[src/rtl/mem.sv]
// Memory-access pipeline stage between execute and writeback: registers the execute
// outputs, runs loads/stores over a req/ack data-memory port and stalls upstream until done.
module mem #(
  parameter int MAX_WAIT   = 16,
  parameter int ADDR_W     = 32,
  parameter int INSTR_W    = 32,
  parameter int WORD_W     = 32,
  parameter int REG_IDX_W  = 5,
  parameter int DEST_SRC_W = 2,
  parameter logic [DEST_SRC_W-1:0] DEST_SRC_NONE = 2'd0,
  parameter logic [DEST_SRC_W-1:0] DEST_SRC_ALU  = 2'd1,
  parameter logic [DEST_SRC_W-1:0] DEST_SRC_MEM  = 2'd2
) (
  input  logic                  clk,
  input  logic                  clr,
  input  logic [ADDR_W-1:0]     i_pc,
  input  logic [INSTR_W-1:0]    i_instr,
  input  logic [DEST_SRC_W-1:0] i_dest_src,
  input  logic [REG_IDX_W-1:0]  i_dest_reg,
  input  logic [WORD_W-1:0]     i_alu_eval,
  input  logic                  i_mem_en,
  input  logic                  i_mem_we,
  input  logic [1:0]            i_mem_size,
  input  logic                  i_mem_unsigned,
  input  logic [WORD_W-1:0]     i_store_data,
  output logic                  o_stall,
  output logic                  o_fault,
  output logic                  o_dmem_req,
  output logic                  o_dmem_we,
  output logic [ADDR_W-1:0]     o_dmem_addr,
  output logic [3:0]            o_dmem_be,
  output logic [WORD_W-1:0]     o_dmem_wdata,
  input  logic                  i_dmem_ack,
  input  logic [WORD_W-1:0]     i_dmem_rdata,
  output logic [ADDR_W-1:0]     o_pc,
  output logic [INSTR_W-1:0]    o_instr,
  output logic [DEST_SRC_W-1:0] o_dest_src,
  output logic [REG_IDX_W-1:0]  o_dest_reg,
  output logic [WORD_W-1:0]     o_alu_eval
);

  localparam int CNT_W = $clog2(MAX_WAIT + 1);
  localparam logic [CNT_W-1:0] CNT_LAST = CNT_W'(MAX_WAIT - 1);
  localparam logic [1:0] SZ_BYTE = 2'b00;
  localparam logic [1:0] SZ_HALF = 2'b01;

  typedef enum logic {ST_PASS, ST_ACCESS} state_t;

  state_t                r_state;
  state_t                w_state_nxt;
  logic [CNT_W-1:0]      r_wait_cnt;
  logic [CNT_W-1:0]      w_wait_cnt_nxt;
  logic                  w_capture;

  logic [ADDR_W-1:0]     r_pc;
  logic [INSTR_W-1:0]    r_instr;
  logic [DEST_SRC_W-1:0] r_dest_src;
  logic [REG_IDX_W-1:0]  r_dest_reg;
  logic [WORD_W-1:0]     r_alu_eval;
  logic                  r_mem_en;
  logic                  r_mem_we;
  logic [1:0]            r_mem_size;
  logic                  r_mem_unsigned;
  logic [WORD_W-1:0]     r_store_data;

  logic                  w_r_aligned;
  logic                  w_i_aligned;

  // Bytes are always aligned; size 11 behaves as a word.
  function automatic logic f_aligned(input logic [1:0] size, input logic [1:0] a);
    logic ok;
    case (size)
      SZ_BYTE: ok = 1'b1;
      SZ_HALF: ok = ~a[0];
      default: ok = (a == 2'b00);
    endcase
    return ok;
  endfunction

  function automatic logic [3:0] f_byte_en(input logic [1:0] size, input logic [1:0] a);
    logic [3:0] be;
    case (size)
      SZ_BYTE: be = 4'b0001 << a;
      SZ_HALF: be = 4'b0011 << a;
      default: be = 4'b1111;
    endcase
    return be;
  endfunction

  function automatic logic [WORD_W-1:0] f_store_lanes(input logic [1:0] size,
                                                      input logic [WORD_W-1:0] d);
    logic [WORD_W-1:0] w;
    case (size)
      SZ_BYTE: w = {4{d[7:0]}};
      SZ_HALF: w = {2{d[15:0]}};
      default: w = d;
    endcase
    return w;
  endfunction

  function automatic logic [WORD_W-1:0] f_load_ext(input logic [WORD_W-1:0] rdata,
                                                   input logic [1:0] size,
                                                   input logic [1:0] a,
                                                   input logic uns);
    logic [7:0]        b;
    logic [15:0]       h;
    logic [WORD_W-1:0] w;
    b = rdata[{a, 3'b000} +: 8];
    h = a[1] ? rdata[31:16] : rdata[15:0];
    case (size)
      SZ_BYTE: w = {{(WORD_W-8){~uns & b[7]}}, b};
      SZ_HALF: w = {{(WORD_W-16){~uns & h[15]}}, h};
      default: w = rdata;
    endcase
    return w;
  endfunction

  assign w_r_aligned = f_aligned(r_mem_size, r_alu_eval[1:0]);
  assign w_i_aligned = f_aligned(i_mem_size, i_alu_eval[1:0]);

  // Request fields come straight from the held stage registers, so they stay
  // stable for the whole access.
  assign o_dmem_we    = o_dmem_req & r_mem_we;
  assign o_dmem_addr  = {r_alu_eval[ADDR_W-1:2], 2'b00};
  assign o_dmem_be    = f_byte_en(r_mem_size, r_alu_eval[1:0]);
  assign o_dmem_wdata = f_store_lanes(r_mem_size, r_store_data);

  assign o_pc       = r_pc;
  assign o_instr    = r_instr;
  assign o_dest_reg = r_dest_reg;

  always_comb begin
    o_dmem_req = 1'b0;
    o_stall    = 1'b0;
    o_fault    = 1'b0;
    o_dest_src = r_dest_src;
    o_alu_eval = r_alu_eval;
    case (r_state)
      ST_PASS: begin
        if (r_mem_en && !w_r_aligned) begin
          o_fault    = 1'b1;
          o_dest_src = DEST_SRC_NONE;
        end
      end
      ST_ACCESS: begin
        o_dmem_req = 1'b1;
        if (i_dmem_ack) begin
          if (r_mem_we) begin
            o_dest_src = DEST_SRC_NONE;
          end else begin
            o_dest_src = DEST_SRC_ALU;
            o_alu_eval = f_load_ext(i_dmem_rdata, r_mem_size, r_alu_eval[1:0],
                                    r_mem_unsigned);
          end
        end else if (r_wait_cnt == CNT_LAST) begin
          o_fault    = 1'b1;
          o_dest_src = DEST_SRC_NONE;
        end else begin
          o_stall    = 1'b1;
          o_dest_src = DEST_SRC_NONE;
        end
      end
      default: ;
    endcase
  end

  assign w_capture = ~o_stall;

  always_comb begin
    w_state_nxt    = r_state;
    w_wait_cnt_nxt = r_wait_cnt;
    if (w_capture) begin
      w_state_nxt    = (i_mem_en && w_i_aligned) ? ST_ACCESS : ST_PASS;
      w_wait_cnt_nxt = '0;
    end else begin
      w_wait_cnt_nxt = r_wait_cnt + 1'b1;
    end
  end

  // Stage boundary: control and writeback-visible registers.
  always_ff @(posedge clk) begin
    if (clr) begin
      r_state    <= ST_PASS;
      r_wait_cnt <= '0;
      r_pc       <= '0;
      r_instr    <= '0;
      r_dest_src <= DEST_SRC_NONE;
      r_dest_reg <= '0;
      r_alu_eval <= '0;
      r_mem_en   <= 1'b0;
    end else begin
      r_state    <= w_state_nxt;
      r_wait_cnt <= w_wait_cnt_nxt;
      if (w_capture) begin
        r_pc       <= i_pc;
        r_instr    <= i_instr;
        r_dest_src <= i_dest_src;
        r_dest_reg <= i_dest_reg;
        r_alu_eval <= i_alu_eval;
        r_mem_en   <= i_mem_en;
      end
    end
  end

  // Access qualifiers are only meaningful while r_mem_en is set, so they carry no reset.
  always_ff @(posedge clk) begin
    if (w_capture) begin
      r_mem_we       <= i_mem_we;
      r_mem_size     <= i_mem_size;
      r_mem_unsigned <= i_mem_unsigned;
      r_store_data   <= i_store_data;
    end
  end

endmodule

[config.mk]
export PLATFORM = asap7
export DESIGN_NAME = mem
export DESIGN_NICKNAME = d
export VERILOG_FILES = /design/src/rtl/mem.sv
export SDC_FILE = /design/constraint.sdc
export NUM_CORES = 1
export LEC_CHECK = 0
export ABC_AREA = 1
export BUFFER_PORTS_ARGS = -buffer_cell BUFx4_ASAP7_75t_R
export CAP_MARGIN = 15
export CORE_UTILIZATION = 46
export CORNER = TC
export CTS_BUF_LIST = BUFx8_ASAP7_75t_R BUFx16f_ASAP7_75t_R
export CTS_CLUSTER_DIAMETER = 15
export CTS_CLUSTER_SIZE = 16
export DETAILED_ROUTE_END_ITERATION = 6
export PLACE_DENSITY = 0.81
export RECOVER_POWER = 50
export SKIP_CTS_REPAIR_TIMING = 1
export SYNTH_ARGS = -nofsm -noshare
export SYNTH_HDL_FRONTEND = slang
export SYNTH_SLANG_ARGS = --single-unit
export TNS_END_PERCENT = 5
[constraint.sdc]
# times in ps, capacitances in fF
create_clock -name clk -period 260 [get_ports clk]
set_input_delay 26 -clock clk [delete_from_list [all_inputs] [get_ports clk]]
set_output_delay 26 -clock clk [all_outputs]
set_load 1 [all_outputs]
* After elaboration in Yosys (flattened, before gate mapping)
Cells that the tools add are included.
** Word-level totals
- Word-level logic and storage cells :: 57
- Output and inout port bits :: 175
- Bits in registers :: 146
- Input port bits :: 175
** Operators by class
- Bitwise operators :: 8
- Eq/ne operators :: 3
- Multiplexer cells :: 22
- Reductions and logical operators :: 8
- Add/subtract/negate cells :: 1
- Shift operators :: 3
** Operators by type and width (number)
- $pmux 32 s2 :: 2
- $mux 32 :: 3
- $shiftx 32x6->8 :: 1
- $mux 16 :: 1
- $mux 1 :: 9
- $logic_not 2->1 :: 4
- $pmux 4 s2 :: 1
- $pmux 1 s2 :: 3
- $add 5x1->5 const B :: 1
- $eq 5x4->1 const B :: 1
- $not 1->1 :: 5
- $eq 2x1->1 const B :: 2
- $mux 2 :: 2
- $pmux 2 s2 :: 1
- $shl 1x2->4 const A :: 1
- $shl 2x2->4 const A :: 1
- $and 1x1->1 :: 3
- $logic_and 1x1->1 :: 2
- $reduce_or 2->1 :: 1
- $logic_not 1->1 :: 1

* Depth between registers and ports, before layout
Gate-level depths: netlist of the first run.
- Depth in word-level cells :: 6
- Mapped depth :: 8
- Mapped depth without buffers :: 6

* Worst setup path before layout of the first run
No wires, ideal clock.
- Path type :: flip-flop to output port
- Start :: reg r_alu_eval[0]
- End :: out o_alu_eval[21]
- Data arrival time :: 250.6 ps
- Path slack :: -16.6 ps
- Stages on the path, launching flop included :: 9
- Data required time :: 234.0 ps
- Cells stage by stage :: DFFHQNx1 > BUFx12f > INVx11 > NAND2x2 > NAND2x1 > AOI21x1 > OAI21x1 > BUFx6f > AOI21x1
** Between the ends
- Longest elaborated chain between the ends :: 6
** Ends and longest elaborated chain
- start, declared :: RTL line 59 : logic [WORD_W-1:0] r_alu_eval;
- start signal, assigned :: RTL line 199 : r_alu_eval <= i_alu_eval;
- $shiftx 32x6->8 :: RTL line 108 : b = rdata[{a, 3'b000} +: 8];
- $and 1x1->1 :: RTL line 111 : SZ_BYTE: w = {{(WORD_W-8){~uns & b[7]}}, b};
- $pmux 32 s2 :: RTL line 110 : case (size)
- $mux 32 :: RTL line 148 : if (r_mem_we) begin
- $mux 32 :: RTL line 147 : if (i_dmem_ack) begin
- $mux 32 :: RTL line 138 : case (r_state)
- end, declared :: RTL line 39 : output logic [WORD_W-1:0] o_alu_eval
Every way passes these cells.

* Worst setup path in the final report of the first run
- Start :: reg r_mem_size[1]
- End :: out o_alu_eval[11]
** Between the ends
- Longest elaborated chain between the ends :: 5
** Ends and longest elaborated chain
- start, declared :: RTL line 62 : logic [1:0] r_mem_size;
- start signal, assigned :: RTL line 209 : r_mem_size <= i_mem_size;
- $eq 2x1->1 or $logic_not 2->1 (tied branches) :: RTL line 110
- $pmux 32 s2 * :: RTL line 110
- $mux 32 * :: RTL line 148
- $mux 32 * :: RTL line 147
- $mux 32 * :: RTL line 138
Every way passes the cells marked *; elsewhere a longest branch is shown, timed or not.

==> results.py, run 1 <==
metrics = {
    "critical_path": {
        "cp.arrival_ps": 304,
        "end_kind": "primary output",
        "critPathLaunchType": "flop",
        "r2r.worst_path.cells": 6,
        "crit_type": "flop to primary output",
        "timing.rr.end": "r_alu_eval[22]",
        "critPathRequiredTime_ps": 234,
        "crit_path_end": "o_alu_eval[11]",
        "crit_fanout": 9,
        "reg2reg_slack_ps": -31,
        "regToRegStartpoint": "r_wait_cnt[1]",
        "crit_path_start": "r_mem_size[1]",
    },
    "cts": {
        "clk_path_buf_depth": 2,
        "root_buffer": "BUFx8",
        "htree_levels": 4,
        "cts_made_buffers": 17,
        "cts_tree": "done",
        "clk_latency_ps": 79,
        "numClockSinks": 146,
        "clkTransAtPathRegs_ps": 13,
    },
    "sta": {
        "fmax_ghz": 3.03,
        "slew_headroom_pct": 42.8,
        "fin_crit_sh_pct": 127,
        "slew_viol_final": 0,
        "hold_ws_ps": 2.30,
        "worst_pin_slew_ps": 183,
        "fin_crit_ps": 330,
        "final.setup_skew_ps": 7.52,
        "setup_viol": 98,
        "hold_viol_final": 0,
        "rsz0062_at_grt": "yes",
        "layout_setup_ws_ps": -69.7,
    },
    "placement": {
        "dp_hpwl_um": 2390,
        "globalplace.congestion": 0.595,
        "port_buffers": 347,
    },
    "final_layout": {
        "diodes": 0,
        "finalNetCount": 1808,
        "nFillCells": 1066,
        "drive_above_1_share_pct": 46.5,
        "area_growth_pct": 57.5,
    },
    "drt": {
        "wl_m3_um": 1820,
        "drcViolationCount": 0,
        "ant_nets": 0,
        "vias": 11200,
        "wirelength_um": 3640,
        "dr.pass1.iters": 4,
        "m4_wirelength_um": 499,
        "via_per_inst": 6.34,
        "m2Wirelength_um": 1140,
        "route.detailed.wl_per_inst_um": 2.07,
        "first_iter_violations": 214,
    },
    "floorplanning": {
        "dieArea_um2": 324,
        "die_h_um": 18.0,
        "fp.dieW_um": 18.0,
        "start_util_pct": 47.2,
        "pin_count": 350,
        "core_um2": 249,
        "rows": 58,
    },
    "grt": {
        "track_usage_pct": 10.9,
        "grt_pass1_vias": 9042,
        "grt_max_degree": 98,
        "overflow": 0,
        "grt_pass1_wl_um": 4530,
    },
    "hold_path": {
        "hold_path_class": "primary input to flop",
    },
    "power_and_ir_drop": {
        "p_per_area_mw_per_mm2": 11800,
        "power_mw": 2.19,
        "peakVddDrop_mv": 6.47,
        "power_leakage_nw": 172,
    },
    "yosys": {
        "ys_ff_latch": 146,
        "avgSynthCellArea_um2": 0.114,
        "synth_largest_area_cell": "DFFHQNx1",
        "synth-seq-area-share_pct": 36.2,
        "syn_area_um2": 118,
        "yosysWarnings": 1,
        "yosys-top-cells-area": "DFFHQNx1 36%, AOI21x1 14%, OAI21x1 14%",
        "yosysTopAreaCellShare_pct": 36.2,
        "synth_cells": 1032,
        "synthDistinctLibCells": 26,
    },
    "outcome": {
        "failed_checks": "negative setup slack",
        "status": "finished with violations",
    },
    "run": {
        "drv_cap": 0,
    },
}
where the power goes:
part / internal [mW] / total, mW / switching [mW]
Combinational: 0.320 / 0.591 / 0.271
Sequential: 0.709 / 0.732 / 0.0225
Clock: 0.524 / 0.864 / 0.340
Total: 1.55 / 2.19 / 0.634
metal layers:
metal | part of all wire, % | GRT usage, %
M2 | 31 | 21.1
M3 | 50 | 19.8
M4 | 14 | 8.92
M5 | 5.1 | 4.50
M6 | 0 | 0
M7 | 0 | 0
area by class of cell:
cell class / instances / area (um^2) / share of cell area (%)
clock buffer: 20 / 6.12 / 3.31
timing repair buffer: 686 / 64.0 / 34.5
multi-input combinational: 520 / 56.0 / 30.2
tap: 116 / 3.38 / 1.83
sequential: 146 / 42.6 / 23.0
inverter: 260 / 11.7 / 6.34
clock inverter: 11 / 1.33 / 0.716
tie: 2 / 0.0875 / 0.0472
synthesized netlist by cell type, drive strengths merged:
library cell,count
AND2,12
AND3,14
AND4,1
AO21,66
AO221,8
AOI21,144
AOI22,9
BUF,105
DFFHQN,146
INV,260
NAND2,30
NAND3,3
NOR2,77
OA21,13
OAI21,139
OR3,1
TIELO,1
XOR2,3
through the flow:
step | util, % | TNS, ps | setup slack (ps) | cell area, um^2 | instances
after floorplan | - | -231 | -16.6 | 118 | 1033
after global placement | 61.8 | 0 | 8.52 | 154 | 1435
after detailed placement | 61.8 | 0 | 5.69 | 154 | 1435
after CTS | 64.8 | -4139 | -76.3 | 162 | 1466
after global routing | 74.3 | -4727 | -78.7 | 185 | 1761
final | 74.3 | -3873 | -69.7 | 185 | 1761
worst max-delay path, stage by stage (launching register included):
cell      delay, ps
DFFHQNx2         73
AND2x2           37
INVx3            11
AOI21x1          13
BUFx3            32
AOI21x1          19
OAI21x1          11
BUFx4            27
cells in the final DEF, fill, tap and decap left out, types with 4 or more instances in the layout:
| master | Yosys | layout |
|---|---|---|
| AND2x2 | 11 | 10 |
| AND3x1 | 14 | 13 |
| AO21x1 | 66 | 66 |
| AO221x1 | 8 | 8 |
| AOI21x1 | 144 | 144 |
| AOI22x1 | 9 | 9 |
| BUFx16f | 0 | 18 |
| BUFx2 | 102 | 281 |
| BUFx3 | 0 | 26 |
| BUFx4 | 1 | 324 |
| BUFx4f | 0 | 23 |
| BUFx6f | 1 | 25 |
| DFFHQNx1 | 146 | 145 |
| INVx1 | 256 | 249 |
| INVx2 | 2 | 6 |
| INVx3 | 1 | 6 |
| INVx5 | 0 | 4 |
| NAND2x1 | 29 | 25 |
| NAND2x2 | 1 | 5 |
| NOR2x1 | 77 | 75 |
| OA21x2 | 13 | 13 |
| OAI21x1 | 139 | 139 |
kinds of logic after synthesis:
kind of cell	after synthesis	share of synthesized area, %
buffers and inverters	365	16.6
DFF	146	36.2
xor gates and xnor gates	3	0.409
AOI/OAI and AO/OA	379	36.2
other	1	0.0372
and+or+nand+nor	138	10.6
worst min path at each step:
stage,slack (ps),startpoint,depth (start not counted),to
finish,2,i_alu_eval[1],4,r_state
global route,0.6,i_alu_eval[1],4,r_state
CTS,-29,i_pc[7],3,o_pc[7]
detailed placement,57,i_alu_eval[29],3,r_alu_eval[29]
global placement,56,i_pc[23],3,o_pc[23]
floorplan,31,i_dest_reg[2],2,o_dest_reg[2]
Power figures use the tool's default switching activity.
==> inputs of run 2 (changes only) <==
--- a/config.mk
+++ b/config.mk
@@ -14,7 +14,7 @@
 export CTS_CLUSTER_DIAMETER = 15
 export CTS_CLUSTER_SIZE = 16
 export DETAILED_ROUTE_END_ITERATION = 6
-export PLACE_DENSITY = 0.81
+export PLACE_DENSITY = 0.79
 export RECOVER_POWER = 50
 export SKIP_CTS_REPAIR_TIMING = 1
 export SYNTH_ARGS = -nofsm -noshare
==> run 2 against run 1 <==
  * The run still ends with negative setup slack unresolved
  * Die area unchanged
  * Critical path depth increased by 1
  * Sequential power about the same
  * Worst hold slack improved by 1.3 ps
  * Non-clock buffer count increased by 1
  * Combinational power decreased by 0.8%
  * Cell area increased by 0.43%
  * Largest power group unchanged
  * Flip-flop and latch count unchanged
  * Fmax increased by 0.16%
  * Core utilization increased by 0.32 points
  * Critical path type unchanged
==> results.py, run 2 (same netlist as run 1, synthesis figures left out) <==
metrics = {
    "sta": {
        "slew_headroom_pct": 68.6,
        "fin_crit_sh_pct": 127,
        "hold_viol_final": 0,
        "layout_setup_ws_ps": -69.1,
        "setup_viol": 64,
        "worst_pin_slew_ps": 100,
        "fmax_ghz": 3.04,
        "slew_viol_final": 0,
        "final.setup_skew_ps": 6.88,
        "rsz0062_at_grt": "yes",
        "fin_crit_ps": 329,
    },
    "power_and_ir_drop": {
        "sw_frac_of_total_pct": 29.4,
        "p_int_mw": 1.53,
        "p_per_area_mw_per_mm2": 11700,
        "power_leakage_nw": 172,
        "peakVddDrop_mv": 6.32,
        "p_sw_uw": 640,
        "seqPwrFrac_pct": 33.6,
        "comb_power_share_pct": 27.0,
        "clock_power_share_pct": 39.4,
        "power_mw": 2.17,
    },
    "final_layout": {
        "drive_above_1_share_pct": 46.6,
        "nFillCells": 1093,
        "finalNetCount": 1809,
        "diodes": 0,
        "final_cell_area_um2": 186,
        "final_cells": 1763,
        "final_common_cell": "BUFx4",
        "area_growth_pct": 58.2,
        "final_cell_mix": "325 x BUFx4, 282 x BUFx2, 251 x INVx1, 145 x DFFHQNx1, 144 x AOI21x1",
        "final_util_pct": 74.6,
    },
    "grt": {
        "track_usage_pct": 10.8,
        "grt_pass1_wl_um": 4480,
        "grt_max_degree": 38,
        "grt_pass1_vias": 8771,
        "overflow": 0,
    },
    "cts": {
        "root_buffer": "BUFx8",
        "clk_path_buf_depth": 2,
        "numClockSinks": 146,
        "clk_latency_ps": 78,
        "htree_levels": 4,
        "clkTransAtPathRegs_ps": 14,
        "cts_made_buffers": 17,
        "cts_tree": "done",
    },
    "floorplanning": {
        "dieArea_um2": 324,
        "die_h_um": 18.0,
        "rows": 58,
        "fp.dieW_um": 18.0,
        "start_util_pct": 47.2,
        "core_um2": 249,
        "pin_count": 350,
    },
    "placement": {
        "port_buffers": 347,
        "globalplace.congestion": 0.596,
        "place_inst": 1440,
        "dp_hpwl_um": 2370,
        "post_dp_cell_area_um2": 154,
    },
    "critical_path": {
        "slowest_delay_ps": 52,
        "end_kind": "primary output",
        "r2r.worst_path.cells": 8,
        "cp.arrival_ps": 303,
        "crit_family": "buffers and inverters",
        "cpMaxStageDelayCell": "DFFHQNx1",
        "path_cells": "BUFx6f > AND2x4 > OAI21x1 > AOI21x1 > OAI21x1 > BUFx6f > AOI21x1 > BUFx4f",
        "crit_fanout": 8,
        "critPathRequiredTime_ps": 234,
        "crit_type": "flop to primary output",
        "cp.depth": 8,
        "crit_buf_inv": 3,
        "critPathLaunchType": "flop",
    },
    "drt": {
        "ant_nets": 0,
        "m2Wirelength_um": 1120,
        "route.detailed.wl_per_inst_um": 1.93,
        "via_per_inst": 6.15,
        "wl_m3_um": 1610,
        "m4_wirelength_um": 480,
        "vias": 10800,
        "wirelength_um": 3400,
        "dr.pass1.iters": 4,
        "first_iter_violations": 147,
        "drcViolationCount": 0,
    },
    "run": {
        "drv_cap": 0,
    },
    "outcome": {
        "failed_checks": "negative setup slack",
        "status": "finished with violations",
    },
    "hold_path": {
        "min_path_cells": 4,
        "hold_path_class": "primary input to flop",
    },
}
run 2: worst register-to-register path, delay by kind of cell, from the launching register on:
family          cells  stage delay [ps]
buf+inv             4              109
flops               1               57
compound gates      2               36
simple gates        2               35
run 2: final timing paths:
kind                               startpoint          endpoint  slack, ps
worst min-delay path                 i_mem_en          r_mem_en          4
worst max register to register        r_state  r_store_data[13]          7
worst min register to register  o_dest_reg[3]     o_dest_reg[3]         67
worst max-delay path            r_alu_eval[0]    o_alu_eval[27]        -69
run 2: routing by layer:
| layer | vias up | track usage (%) | share of wire [%] |
|---|---|---|---|
| M1 | 4367 | - | - |
| M2 | 5499 | 22.1 | 33 |
| M3 | 772 | 18.8 | 48 |
| M4 | 202 | 7.99 | 14 |
| M5 | 4 | 5.02 | 5.3 |
| M6 | 0 | 0 | 0 |
| M7 | - | 0 | 0 |
run 2: layout make-up:
type	count	area (um^2)	share of cell area, %
repair buffers	687	63.9	34.3
clock buffers	19	5.80	3.12
tie cells	2	0.0875	0.0470
inverters	260	11.7	6.30
well taps	116	3.38	1.82
clock inverters	13	2.39	1.29
multi-input cells	520	56.2	30.2
flip-flops and latches	146	42.6	22.9
run 2: power groups by stage:
| stage | registers, mW | logic, mW | clock network [mW] |
|---|---|---|---|
| floorplan | 0.745 | 0.280 | 0 |
| global placement | 0.747 | 0.490 | 0 |
| detailed placement | 0.747 | 0.493 | 0 |
| CTS | 0.730 | 0.495 | 0.862 |
| global route | 0.731 | 0.611 | 0.886 |
| finish | 0.730 | 0.586 | 0.857 |
run 2: through the flow:
step / setup WS (ps) / TNS, ps / hold WS, ps
global route: -81.0 / -3668 / 2.28
finish: -69.1 / -3019 / 3.64
global placement: 7.50 / 0 / 56.3
detailed placement: 5.28 / 0 / 56.6
floorplan: -16.6 / -231 / 30.6
CTS: -76.8 / -3693 / -31.3
